### config.mk
export PLATFORM = ihp-sg13g2
export DESIGN_NAME = mult_div_32
export DESIGN_NICKNAME = d
export VERILOG_FILES = /design/src/rtl/mult_div_32_pkg.sv /design/src/rtl/mdu_sign_adj.sv /design/src/rtl/mult_div_32.sv
export SDC_FILE = /design/constraint.sdc
export NUM_CORES = 1
export LEC_CHECK = 0
export BUFFER_PORTS_ARGS = -buffer_cell sg13g2_buf_2
export CAP_MARGIN = 10
export CORE_ASPECT_RATIO = 1.25
export CORE_MARGIN = 20
export CORE_UTILIZATION = 33
export DETAILED_ROUTE_END_ITERATION = 12
export PLACE_DENSITY = 0.49
export SYNTH_ARGS = -nofsm -noshare
export SYNTH_HDL_FRONTEND = slang
export SYNTH_HIERARCHICAL = 1
export SYNTH_SLANG_ARGS = --single-unit
### constraint.sdc
create_clock -name clk -period 3.15 [get_ports clk]
set_clock_uncertainty 0.2 [all_clocks]
set_input_delay 0.1575 -clock clk [delete_from_list [all_inputs] [get_ports clk]]
set_output_delay 0.1575 -clock clk [all_outputs]
set_load 0.02 [all_outputs]
### src/rtl/mult_div_32_pkg.sv
// Shared definitions for the iterative multiply/divide unit.
//   - MIPS func codes for the HI/LO instruction group
//   - MDU op encodings (equal to func[1:0] of the MULT/DIV group)
//   - FSM state encodings
package mult_div_32_pkg;

    localparam int MDU_WIDTH = 32;

    localparam logic [5:0] FUNC_MFHI  = 6'b010000;
    localparam logic [5:0] FUNC_MTHI  = 6'b010001;
    localparam logic [5:0] FUNC_MFLO  = 6'b010010;
    localparam logic [5:0] FUNC_MTLO  = 6'b010011;
    localparam logic [5:0] FUNC_MULT  = 6'b011000;
    localparam logic [5:0] FUNC_MULTU = 6'b011001;
    localparam logic [5:0] FUNC_DIV   = 6'b011010;
    localparam logic [5:0] FUNC_DIVU  = 6'b011011;

    typedef enum logic [1:0] {
        OP_MULT  = 2'b00,
        OP_MULTU = 2'b01,
        OP_DIV   = 2'b10,
        OP_DIVU  = 2'b11
    } mdu_op_e;

    typedef enum logic [1:0] {
        ST_IDLE = 2'b00,
        ST_RUN  = 2'b01,
        ST_FIX  = 2'b10
    } mdu_state_e;

endpackage

### src/rtl/mdu_sign_adj.sv
// Combinational conditional negate. Used both as an absolute-value stage
// (neg = signed_op & msb) at operand latch and as the final sign correction.
// Ports:
//   val_in   in   W   value to adjust
//   neg      in   1   1: output two's-complement negation, 0: pass through
//   val_out  out  W   adjusted value
module mdu_sign_adj #(
    parameter int W = 32
) (
    input  logic [W-1:0] val_in,
    input  logic         neg,
    output logic [W-1:0] val_out
);

    assign val_out = neg ? -val_in : val_in;

endmodule

### src/rtl/mult_div_32.sv
// Iterative 32-bit multiply/divide unit with HI/LO registers.
// One shift-add (multiply) or restoring shift-subtract (divide) step per cycle
// on magnitudes; signs are reapplied in a final FIX cycle.
// Ports:
//   clk, rst_n       clock, async active-low reset
//   start, op        launch MULT/MULTU/DIV/DIVU (sampled in IDLE only)
//   src_a, src_b     rs / rt operands
//   hi_we, lo_we     MTHI / MTLO (write src_a, IDLE only, start has priority)
//   hi, lo           HI / LO registers
//   busy             op in flight, stall the pipeline
//   done             one-cycle pulse when HI/LO receive an op result
//
// state | meaning
// IDLE  | waiting for start; MTHI/MTLO accepted
// RUN   | WIDTH iteration steps, counter 0..WIDTH-1
// FIX   | sign correction, HI/LO written, done pulse
module mult_div_32
    import mult_div_32_pkg::*;
#(
    parameter int WIDTH = MDU_WIDTH
) (
    input  logic             clk,
    input  logic             rst_n,
    input  logic             start,
    input  logic [1:0]       op,
    input  logic [WIDTH-1:0] src_a,
    input  logic [WIDTH-1:0] src_b,
    input  logic             hi_we,
    input  logic             lo_we,
    output logic [WIDTH-1:0] hi,
    output logic [WIDTH-1:0] lo,
    output logic             busy,
    output logic             done
);

    localparam int CW = $clog2(WIDTH);

    mdu_state_e         state_q, state_d;
    logic [CW-1:0]      cnt_q, cnt_d;
    logic [2*WIDTH-1:0] acc_q, acc_d;
    logic [WIDTH-1:0]   b_q, b_d;
    logic               div_q, div_d;
    logic               neg_res_q, neg_res_d;
    logic               neg_rem_q, neg_rem_d;
    logic [WIDTH-1:0]   hi_q, hi_d;
    logic [WIDTH-1:0]   lo_q, lo_d;
    logic               busy_q, busy_d;
    logic               done_q, done_d;

    logic               op_signed, op_div;
    logic               a_neg, b_neg;
    logic [WIDTH-1:0]   a_abs, b_abs;
    logic [WIDTH:0]     mul_sum;
    logic [WIDTH:0]     div_diff;
    logic [2*WIDTH-1:0] prod_adj;
    logic [WIDTH-1:0]   quo_adj, rem_adj;

    assign op_signed = (op == OP_MULT) || (op == OP_DIV);
    assign op_div    = (op == OP_DIV)  || (op == OP_DIVU);
    assign a_neg     = op_signed & src_a[WIDTH-1];
    assign b_neg     = op_signed & src_b[WIDTH-1];

    mdu_sign_adj #(.W(WIDTH)) u_abs_a (.val_in(src_a), .neg(a_neg), .val_out(a_abs));
    mdu_sign_adj #(.W(WIDTH)) u_abs_b (.val_in(src_b), .neg(b_neg), .val_out(b_abs));

    // Multiply: acc = {partial product, remaining multiplier bits}, shifted right.
    assign mul_sum  = {1'b0, acc_q[2*WIDTH-1:WIDTH]} + (acc_q[0] ? {1'b0, b_q} : '0);
    // Divide: acc = {remainder, dividend/quotient}; candidate remainder is the
    // top WIDTH+1 bits after a left shift, so the MSB of the difference is the borrow.
    assign div_diff = acc_q[2*WIDTH-1:WIDTH-1] - {1'b0, b_q};

    // Divide by zero keeps the raw all-ones quotient; the remainder then equals
    // |src_a| and the dividend-sign correction restores src_a exactly.
    mdu_sign_adj #(.W(2*WIDTH)) u_fix_prod (
        .val_in(acc_q), .neg(neg_res_q), .val_out(prod_adj));
    mdu_sign_adj #(.W(WIDTH)) u_fix_quo (
        .val_in(acc_q[WIDTH-1:0]), .neg(neg_res_q & (b_q != '0)), .val_out(quo_adj));
    mdu_sign_adj #(.W(WIDTH)) u_fix_rem (
        .val_in(acc_q[2*WIDTH-1:WIDTH]), .neg(neg_rem_q), .val_out(rem_adj));

    always_comb begin
        state_d   = state_q;
        cnt_d     = cnt_q;
        acc_d     = acc_q;
        b_d       = b_q;
        div_d     = div_q;
        neg_res_d = neg_res_q;
        neg_rem_d = neg_rem_q;
        hi_d      = hi_q;
        lo_d      = lo_q;
        busy_d    = busy_q;
        done_d    = 1'b0;
        case (state_q)
            ST_IDLE: begin
                if (start) begin
                    acc_d     = {{WIDTH{1'b0}}, a_abs};
                    b_d       = b_abs;
                    div_d     = op_div;
                    neg_res_d = a_neg ^ b_neg;
                    neg_rem_d = a_neg;
                    cnt_d     = '0;
                    busy_d    = 1'b1;
                    state_d   = ST_RUN;
                end else begin
                    if (hi_we) hi_d = src_a;
                    if (lo_we) lo_d = src_a;
                end
            end
            ST_RUN: begin
                if (div_q) begin
                    if (!div_diff[WIDTH])
                        acc_d = {div_diff[WIDTH-1:0], acc_q[WIDTH-2:0], 1'b1};
                    else
                        acc_d = {acc_q[2*WIDTH-2:0], 1'b0};
                end else begin
                    acc_d = {mul_sum, acc_q[WIDTH-1:1]};
                end
                cnt_d = cnt_q + CW'(1);
                if (cnt_q == CW'(WIDTH-1))
                    state_d = ST_FIX;
            end
            ST_FIX: begin
                if (div_q) begin
                    hi_d = rem_adj;
                    lo_d = quo_adj;
                end else begin
                    {hi_d, lo_d} = prod_adj;
                end
                done_d  = 1'b1;
                busy_d  = 1'b0;
                state_d = ST_IDLE;
            end
            default: begin
                busy_d  = 1'b0;
                state_d = ST_IDLE;
            end
        endcase
    end

    always_ff @(posedge clk or negedge rst_n) begin
        if (!rst_n) begin
            state_q   <= ST_IDLE;
            cnt_q     <= '0;
            acc_q     <= '0;
            b_q       <= '0;
            div_q     <= 1'b0;
            neg_res_q <= 1'b0;
            neg_rem_q <= 1'b0;
            hi_q      <= '0;
            lo_q      <= '0;
            busy_q    <= 1'b0;
            done_q    <= 1'b0;
        end else begin
            state_q   <= state_d;
            cnt_q     <= cnt_d;
            acc_q     <= acc_d;
            b_q       <= b_d;
            div_q     <= div_d;
            neg_res_q <= neg_res_d;
            neg_rem_q <= neg_rem_d;
            hi_q      <= hi_d;
            lo_q      <= lo_d;
            busy_q    <= busy_d;
            done_q    <= done_d;
        end
    end

    assign hi   = hi_q;
    assign lo   = lo_q;
    assign busy = busy_q;
    assign done = done_q;

endmodule

==> impl_metrics.json, run 1 <==
{
  "min_period_ps": 3060,
  "grt_pass1_vias": 18500,
  "grt.overflow.total": 0,
  "cp.arrival_ps": 3040,
  "critPathRequiredTime_ps": 3130,
  "gp_congestion": 0.509,
  "drive_above_1_share": 0.0980,
  "clk_latency_ps": 310,
  "cts_tree": "done",
  "die_x_um": 320,
  "synth_fp_nets": 2558,
  "post-route-util": 0.396,
  "via_per_inst": 6.54,
  "die_h_um": 390,
  "n_tap_cell": 0,
  "yosysTopAreaCell": "dfrbpq_1",
  "wire_per_inst_um": 30.3,
  "die_area_mm2": 0.125,
  "cp-endpoint": "acc_q[51]",
  "dp_hpwl_um": 71500,
  "num_vias": 19000,
  "hold_viol_final": 0,
  "drtIter0Drc": 1070,
  "ys_seq_elements": 172,
  "internal_power_mw": 11.5,
  "avgSynthCellArea_um2": 13.0,
  "critPathKind": "register to register",
  "leakage_nw": 3820,
  "yosysWarnings": 8,
  "maxCapViolCount": 0,
  "diodes": 0,
  "reg2reg_to": "acc_q[51]",
  "num_io_pins": 137,
  "slew_viol_final": 0,
  "ant_nets": 0,
  "final_cell_mix": "o21ai_1, buf_1, xnor2_1, nand2_1, buf_2",
  "crit_fanout": 4,
  "reg2reg_from": "b_q[0]",
  "core_area_mm2": 0.0961,
  "synth_top_area_share": 0.261,
  "final_common_cell": "o21ai_1",
  "antenna_found_initial": 0,
  "area_growth_pct": 17.8,
  "powerDensity_mw_per_mm2": 504,
  "place_ws_ps": -7.70,
  "cts.htree.levels": 5,
  "status": "complete, but fails checks",
  "reg2regPathDepth": 22,
  "initial_core_util": 0.336,
  "fin_nets": 2969,
  "num_rows": 91,
  "grtUsageTotal": 0.0903,
  "finalSetupViolations": 0,
  "pwr-share-seq": 0.274,
  "start_kind": "register",
  "grt_pass1_wl_um": 132000,
  "violations": "max-fanout violations",
  "switchingPower_mw": 7.70,
  "cts_inserted_buffers": 49,
  "setup_slack_ps": 93.1,
  "regToRegSetupSlack_ps": 90,
  "port_buffers": 136,
  "drv_fanout": 1,
  "cts.sinks": 172,
  "irDropWorstVdd_v": 0.0230,
  "clockBufferDepth": 3,
  "routed_wl_um": 88000,
  "syn_inst": 2487,
  "combinationalPowerShare": 0.558,
  "swShare": 0.401,
  "tightest_slew_ps": 846,
  "total_power_mw": 19.2,
  "p_clk_frac": 0.168,
  "final.period_utilization": 0.970,
  "clk_pin_slew_ps": 20,
  "synth.distinct_cells": 39,
  "netlist_area_mm2": 0.0323,
  "hold_path.class": "input pin to register",
  "worstSetupStartpoint": "b_q[0]",
  "clock.fmax_mhz": 327,
  "endpoint_kind": "register",
  "cts-root-buf": "buf_16",
  "drc": 0,
  "slew_headroom": 0.662,
  "synth_top_cells_by_area": "dfrbpq_1, xnor2_1, o21ai_1",
  "grt_max_degree": 17,
  "rsz0062_at_grt": "yes",
  "dr.pass1.iters": 5,
  "yosysSeqAreaShare": 0.261
}
==> logic make-up after synthesis <==
| family | after synthesis | share of synthesized area |
|---|---|---|
| multiplexers | 121 | 0.0680 |
| AND/OR/NAND/NOR | 912 | 0.255 |
| buffers and inverters | 310 | 0.0810 |
| flip-flops | 172 | 0.261 |
| XOR/XNOR | 287 | 0.129 |
| AO/OA/AOI/OAI | 685 | 0.205 |
==> per-layer routing <==
metal	GRT usage	wire (µm)
Metal3	0.146	39400
Metal5	0	108
Metal2	0.220	44300
Metal4	0.00302	4180
==> state kept, by name (all words and copies together), names as in the netlist, 2 cells and up <==
name	cells
hi	32
cnt_q	5
acc_q	64
state_q	2
lo	32
b_q	32
==> critical path, stage by stage (launching register included) <==
cell	delay, ps
dfrbpq_2	190
buf_2	90
nand2b_1	100
a221oi_1	230
nand4_1	170
buf_2	120
nand3_1	80
buf_1	100
a221oi_1	70
buf_2	120
buf_1	80
o21ai_1	100
nand4_1	120
buf_2	120
nor4_1	120
or4_1	150
a21o_1	130
a21o_1	130
a21oi_1	80
xnor2_1	120
nand3_1	120
mux2_1	150
nand3_1	40
==> timing repair <==
action	in CTS	in global routing
hold buffers	74	0
endpoints found under the hold margin	111	0
setup endpoints to repair	1	33
pin swaps	1	37
resized for setup	1	32
setup buffers	0	23
==> worst min-delay path by stage <==
| stage | slack (ps) | cells after the start | endpoint | startpoint |
|---|---|---|---|---|
| 2_1_floorplan | 50 | 0 | acc_q[0] | rst_n |
| 6_report | 80 | 4 | lo[10] | src_a[10] |
| 3_5_place_dp | 90 | 2 | acc_q[20] | acc_q[20] |
| 4_1_cts | 8 | 4 | lo[10] | src_a[10] |
| 3_3_place_gp | 80 | 2 | acc_q[20] | acc_q[20] |
| 5_1_grt | 40 | 4 | lo[10] | src_a[10] |
==> cells in the mapped netlist <==
master / number
o21ai_1: 383
or2_2: 8
xnor2_1: 262
and4_1: 9
nor3_1: 39
or4_2: 8
buf_8: 13
a21o_2: 1
nand4_1: 42
buf_2: 43
and2_1: 31
and3_1: 8
xor2_1: 25
inv_4: 1
nor2_1: 156
or2_1: 67
nand2_1: 216
buf_1: 179
a21oi_2: 2
nor4_1: 31
inv_1: 60
a22oi_1: 79
or3_1: 28
a221oi_1: 31
nand3b_1: 10
nor2b_1: 66
nand2_2: 1
buf_16: 3
dfrbpq_1: 172
inv_2: 2
buf_4: 9
nand2b_1: 116
a21oi_1: 163
or4_1: 24
nor4_2: 7
mux2_1: 121
nor3_2: 1
a21o_1: 26
nand3_1: 44
==> power groups by stage <==
stage	registers [mW]	clock network, mW	logic (mW)
floorplan	5.22	0	7.63
global placement	5.26	0	10.2
detailed placement	5.27	0	10.3
CTS	5.26	3.25	10.4
global route	5.38	3.36	11.8
finish	5.25	3.22	10.7
==> area by class of cell <==
class / instances / area, µm²
Multi-Input combinational cell: 2005 / 21300
Fill cell: 6253 / 58100
Inverter: 63 / 352
Sequential cell: 172 / 8440
Clock buffer: 49 / 2220
Clock inverter: 12 / 65.3
Timing Repair Buffer: 607 / 5640
==> per-stage QoR <==
step | hold slack (ps) | setup TNS [ps] | instance area (µm²) | instances
after CTS | 8.38 | 0 | 37700 | 2886
after floorplan | 53.1 | 0 | 32300 | 2487
final | 78.7 | 0 | 38000 | 2908
after global placement | 83.6 | 0 | 34200 | 2751
after detailed placement | 92.2 | -7.70 | 34200 | 2751
after global routing | 42.0 | -1160 | 38000 | 2908
(Power assumes the default switching activity.)
==> run 2: changes to the inputs <==
--- a/config.mk
+++ b/config.mk
@@ -7,11 +7,13 @@
 export LEC_CHECK = 0
 export BUFFER_PORTS_ARGS = -buffer_cell sg13g2_buf_2
 export CAP_MARGIN = 10
+export CELL_PAD_IN_SITES_DETAIL_PLACEMENT = 1
+export CELL_PAD_IN_SITES_GLOBAL_PLACEMENT = 2
 export CORE_ASPECT_RATIO = 1.25
 export CORE_MARGIN = 20
 export CORE_UTILIZATION = 33
 export DETAILED_ROUTE_END_ITERATION = 12
-export PLACE_DENSITY = 0.49
+export PLACE_DENSITY_LB_ADDON = 0.25
 export SYNTH_ARGS = -nofsm -noshare
 export SYNTH_HDL_FRONTEND = slang
 export SYNTH_HIERARCHICAL = 1
==> constraint.sdc (replaced) <==
create_clock -name clk -period 3.1 [get_ports clk]
set_clock_uncertainty 0.2 [all_clocks]
set_input_delay 0.155 -clock clk [delete_from_list [all_inputs] [get_ports clk]]
set_output_delay 0.155 -clock clk [all_outputs]
set_load 0.02 [all_outputs]
==> impl_metrics.json, run 2 (synthesized netlist as in run 1, its figures left out) <==
{
  "drtIter0Drc": 1054,
  "crit_chain": "a21o_1, a221oi_1, buf_2, a21oi_1, a21o_1, buf_4, a21oi_2, o21ai_1, a221oi_1, buf_2, a22oi_1, o21ai_1, nand4_1, nand3_1, buf_2, a21oi_2, o21ai_1, a22oi_1, nand3b_1, nand3_1",
  "num_io_pins": 137,
  "routed.top_layer": "Metal4",
  "endpoint_kind": "register",
  "grtUsageTotal": 0.0972,
  "clk_latency_ps": 310,
  "cp.arrival_ps": 3070,
  "die_h_um": 390,
  "final_cells": 2951,
  "fin_nets": 3012,
  "drive_above_1_share": 0.0969,
  "regToRegSetupSlack_ps": 10,
  "area_growth_pct": 18.8,
  "slew_headroom": 0.728,
  "reg2reg_to": "acc_q[51]",
  "drv_fanout": 1,
  "dp_hpwl_um": 77000,
  "leakage_nw": 3560,
  "crit_fanout": 7,
  "critPathKind": "register to register",
  "die_area_mm2": 0.125,
  "core_area_mm2": 0.0961,
  "reg2reg_from": "acc_q[32]",
  "cts.htree.levels": 5,
  "cts_tree": "done",
  "worstSetupStartpoint": "acc_q[32]",
  "largest_register_ffs": 64,
  "num_rows": 91,
  "n_tap_cell": 0,
  "routedLengthmetal2_um": 51200,
  "maxCapViolCount": 0,
  "wire_per_inst_um": 32.1,
  "final_cell_mix": "buf_1, o21ai_1, xnor2_1, nand2_1, dfrbpq_1",
  "tightest_slew_ps": 683,
  "routed_wl_um": 94900,
  "fill_cells": 7060,
  "ant_nets": 0,
  "powerDensity_mw_per_mm2": 523,
  "drc": 0,
  "cts_inserted_buffers": 49,
  "clk_pin_slew_ps": 20,
  "hold_path.class": "input pin to register",
  "slew_viol_final": 0,
  "finalSetupViolations": 0,
  "largest_register": "acc_q",
  "cp-endpoint": "acc_q[51]",
  "via_per_inst": 6.51,
  "initial_core_util": 0.336,
  "grt.overflow.total": 0,
  "crit_slowest_cell": "a221oi_1",
  "start_kind": "register",
  "route.metal4.wl_um": 2560,
  "violations": "max-fanout violations",
  "port_buffers": 136,
  "diodes": 0,
  "crit_buf_inv": 4,
  "reg2regPathDepth": 20,
  "cts-root-buf": "buf_16",
  "dpl.cell_count": 2770,
  "path_delay_family": "compound AO/OA/AOI/OAI gates",
  "dr.pass1.iters": 4,
  "critPathRequiredTime_ps": 3080,
  "grt_pass1_wl_um": 143000,
  "antenna_found_initial": 1,
  "rsz0062_at_grt": "yes",
  "gp_congestion": 0.524,
  "place_area_mm2": 0.0342,
  "dr_wl_metal3_um": 41100,
  "clockBufferDepth": 3,
  "die_x_um": 320,
  "num_vias": 19200,
  "crit_cells": 20,
  "final_common_cell": "buf_1",
  "status": "complete, but fails checks",
  "grt_max_degree": 17,
  "final.period_utilization": 0.996,
  "grt_pass1_vias": 19700,
  "finalInstanceArea_mm2": 0.0384,
  "slowest_delay_ps": 220,
  "irDropWorstVdd_v": 0.00852,
  "min_period_ps": 3090,
  "cts.sinks": 172,
  "clock.fmax_mhz": 324,
  "hold_viol_final": 0
}
run 2: through the flow:
step                      setup WS [ps]  utilization  TNS [ps]  hold WS, ps  total power, mW
after floorplan                     232            -         0         50.6             13.1
final                              12.8        0.399         0         50.5             20.1
after detailed placement           -168        0.356     -1600          109             16.1
after CTS                          2.47        0.393         0         11.1             19.6
after global placement            -84.4        0.356      -139         84.1             15.9
after global routing               -184        0.399     -3630         32.7             21.5
run 2: worst min-delay path by stage:
stage	startpoint	endpoint	slack (ps)	cells after the start
after global placement	cnt_q[3]	cnt_q[3]	80	1
final	src_a[1]	hi[1]	50	4
after detailed placement	hi[24]	hi[24]	110	1
after floorplan	rst_n	acc_q[0]	50	0
after CTS	src_a[1]	hi[1]	10	4
after global routing	src_a[2]	lo[2]	30	4
run 2: cell type report:
| class | instances | area (µm²) | share of cell area |
|---|---|---|---|
| Inverter | 63 | 352 | 0.00917 |
| Clock buffer | 49 | 2220 | 0.0579 |
| Timing Repair Buffer | 650 | 5960 | 0.155 |
| Clock inverter | 12 | 65.3 | 0.00170 |
| Multi-Input combinational cell | 2005 | 21300 | 0.556 |
| Sequential cell | 172 | 8440 | 0.220 |
run 2: per-layer routing:
layer,up-vias,global-route usage
Metal3,363,0.150
Metal5,-,0
Metal2,9210,0.247
Metal4,0,0.00136
Metal1,9649,-
run 2: power breakdown:
| part | switching (mW) | internal [mW] |
|---|---|---|
| clock network | 0.961 | 2.30 |
| registers | 0.761 | 4.54 |
| logic | 6.48 | 5.03 |
| total | 8.20 | 11.9 |
run 2: repair_timing:
item | 4_1_cts | 5_1_grt
pin swaps | 14 | 55
resized for setup | 10 | 47
hold endpoints to repair | 102 | 0
endpoints found under the setup margin | 14 | 33
hold buffers | 71 | 0
setup buffers | 11 | 38
run 2: worst reg2reg max path: stages, from the launching register on:
cell	delay, ps
dfrbpq_2	210
a21o_1	130
a221oi_1	160
buf_2	130
a21oi_1	70
a21o_1	140
buf_4	100
a21oi_2	110
o21ai_1	100
a221oi_1	220
buf_2	150
a22oi_1	100
o21ai_1	180
nand4_1	150
nand3_1	100
buf_2	130
a21oi_2	90
o21ai_1	140
a22oi_1	110
nand3b_1	180
nand3_1	70
==> run 3: changes to the inputs <==
==> constraint.sdc (replaced) <==
create_clock -name clk -period 2.83 [get_ports clk]
set_clock_uncertainty 0.2 [all_clocks]
set_input_delay 0.1415 -clock clk [delete_from_list [all_inputs] [get_ports clk]]
set_output_delay 0.1415 -clock clk [all_outputs]
set_load 0.02 [all_outputs]
==> impl_metrics.json, run 3 (synthesized netlist as in run 1, its figures left out) <==
{
  "slowest_delay_ps": 260,
  "grt.overflow.total": 0,
  "powerDensity_mw_per_mm2": 570,
  "clockBufferDepth": 3,
  "die_area_mm2": 0.125,
  "hold_viol_final": 0,
  "holdWs_ps": 104,
  "dr.pass1.iters": 5,
  "endpoint_kind": "register",
  "drc": 0,
  "drive_above_1_share": 0.103,
  "gp_congestion": 0.519,
  "core_area_mm2": 0.0961,
  "critPathRequiredTime_ps": 2810,
  "grtUsageTotal": 0.102,
  "reg2regPathDepth": 24,
  "largest_register_ffs": 64,
  "post-route-util": 0.415,
  "cts_tree": "done",
  "start_kind": "register",
  "dr_wl_metal3_um": 41100,
  "num_rows": 91,
  "hold_path_depth": 1,
  "dpl.cell_count": 2920,
  "setup_slack_ps": -383,
  "final_cell_mix": "buf_1, o21ai_1, xnor2_1, nand2_1, buf_2",
  "crit_chain": "buf_8, nand2b_1, buf_2, a22oi_1, nand4_1, buf_1, nand3_1, buf_1, a22oi_1, nand2_2, a21oi_2, a221oi_1, nor4_2, o21ai_1, a221oi_1, buf_1, nor4_2, mux2_1, buf_8, buf_1, buf_8, o21ai_1, xnor2_1, a21o_1",
  "grt_pass1_vias": 20200,
  "slew_viol_final": 0,
  "cts_inserted_buffers": 49,
  "busiest_layer": "Metal2",
  "min_from": "cnt_q[3]",
  "leakage_nw": 3460,
  "ant_nets": 0,
  "reg2reg_from": "b_q[0]",
  "regToRegSetupSlack_ps": -380,
  "status": "complete, but fails checks",
  "cts.sinks": 172,
  "wire_per_inst_um": 31.9,
  "irDropWorstVdd_v": 0.0155,
  "cp_common_cell": "buf_1",
  "cp.arrival_ps": 3190,
  "grt_pass1_wl_um": 148000,
  "initial_core_util": 0.336,
  "reg2reg_to": "acc_q[57]",
  "grt_use_metal4": 0.00485,
  "slew_headroom": 0.705,
  "final.period_utilization": 1.14,
  "rsz0062_at_grt": "yes",
  "hold_path.class": "register to register",
  "grt_max_degree": 17,
  "antenna_found_initial": 0,
  "num_vias": 20000,
  "maxCapViolCount": 0,
  "die_x_um": 320,
  "crit_slowest_cell": "a221oi_1",
  "metal2_usage": 0.263,
  "violations": "max-fanout violations, negative setup slack",
  "min_period_ps": 3210,
  "area_growth_pct": 23.5,
  "critPathKind": "register to register",
  "num_io_pins": 137,
  "drtIter0Drc": 1018,
  "total_power_mw": 22.7,
  "clk_latency_ps": 320,
  "cts-root-buf": "buf_16",
  "final_cells": 3126,
  "drv_fanout": 1,
  "clk_pin_slew_ps": 20,
  "port_buffers": 136,
  "clock.fmax_mhz": 311,
  "dp_hpwl_um": 80600,
  "finalSetupViolations": 33,
  "routed_wl_um": 99600,
  "diodes": 0,
  "use_metal3": 0.151,
  "die_h_um": 390,
  "tightest_slew_ps": 740,
  "crit_fanout": 8,
  "cts.htree.levels": 5,
  "final_common_cell": "buf_1",
  "via_per_inst": 6.40,
  "hold_end": "cnt_q[3]",
  "fin_nets": 3187,
  "setup-tns-final_ps": -10340,
  "route.metal4.wl_um": 4550,
  "routedLengthmetal2_um": 53900,
  "largest_register": "acc_q",
  "n_tap_cell": 0,
  "fill_cells": 7067
}
## run 3: cell types whose count changed in the layout (fill, tap and decap cells not counted), moves of 5 or more
cell / before / now
buf_1: 398 / 535
buf_2: 161 / 183
buf_4: 5 / 15
dfrbpq_1: 164 / 169
dfrbpq_2: 8 / 3
## run 3: report_power, final
part	switching [mW]	internal [mW]	total (mW)
Sequential	0.784	4.97	5.75
Combinational	7.49	5.92	13.4
Clock	1.05	2.52	3.57
## run 3: cell type report
class / count / area (µm²) / area share
Multi-Input combinational cell: 2005 / 21400 / 0.536
Sequential cell: 172 / 8430 / 0.212
Timing Repair Buffer: 825 / 7420 / 0.186
Clock buffer: 49 / 2220 / 0.0558
Inverter: 63 / 354 / 0.00888
Clock inverter: 12 / 65.3 / 0.00164
## run 3: metal layers
layer / up-vias / part of all wire
Metal5: - / 0.00042
Metal4: 2 / 0.046
Metal3: 557 / 0.41
Metal2: 9453 / 0.54
Metal1: 9997 / -
## run 3: worst max-delay path: cells and delay by family (launching register included)
| kind | cells | cell delay (ps) |
|---|---|---|
| DFF | 1 | 190 |
| xor gates and xnor gates | 1 | 110 |
| muxes | 1 | 150 |
| and+or+nand+nor | 6 | 650 |
| buffers and inverters | 8 | 800 |
| AOI/OAI and AO/OA | 8 | 1000 |
## run 3: worst max-delay path by stage
stage,endpoint,cells past startpoint,slack (ps),start
final,acc_q[57],24,-380,b_q[0]
after global routing,acc_q[40],22,-600,b_q[0]
after CTS,acc_q[40],20,-160,acc_q[32]
after detailed placement,acc_q[62],20,-680,acc_q[0]
after floorplan,acc_q[51],23,10,acc_q[33]
after global placement,acc_q[51],18,-310,acc_q[32]
## run 3: metrics by stage
step	cell area [µm²]	setup WS (ps)
2_1_floorplan	32300	10.8
3_3_place_gp	35500	-306
4_1_cts	39600	-164
6_report	39900	-383
5_1_grt	39900	-595
3_5_place_dp	35500	-682
## run 3: what timing repair did
item,CTS,global route
setup buffers,60,21
pin swaps,64,33
hold buffers,74,0
endpoints found under the hold margin,112,0
setup endpoints to repair,69,38
cloned,0,0
gates resized for setup,40,10
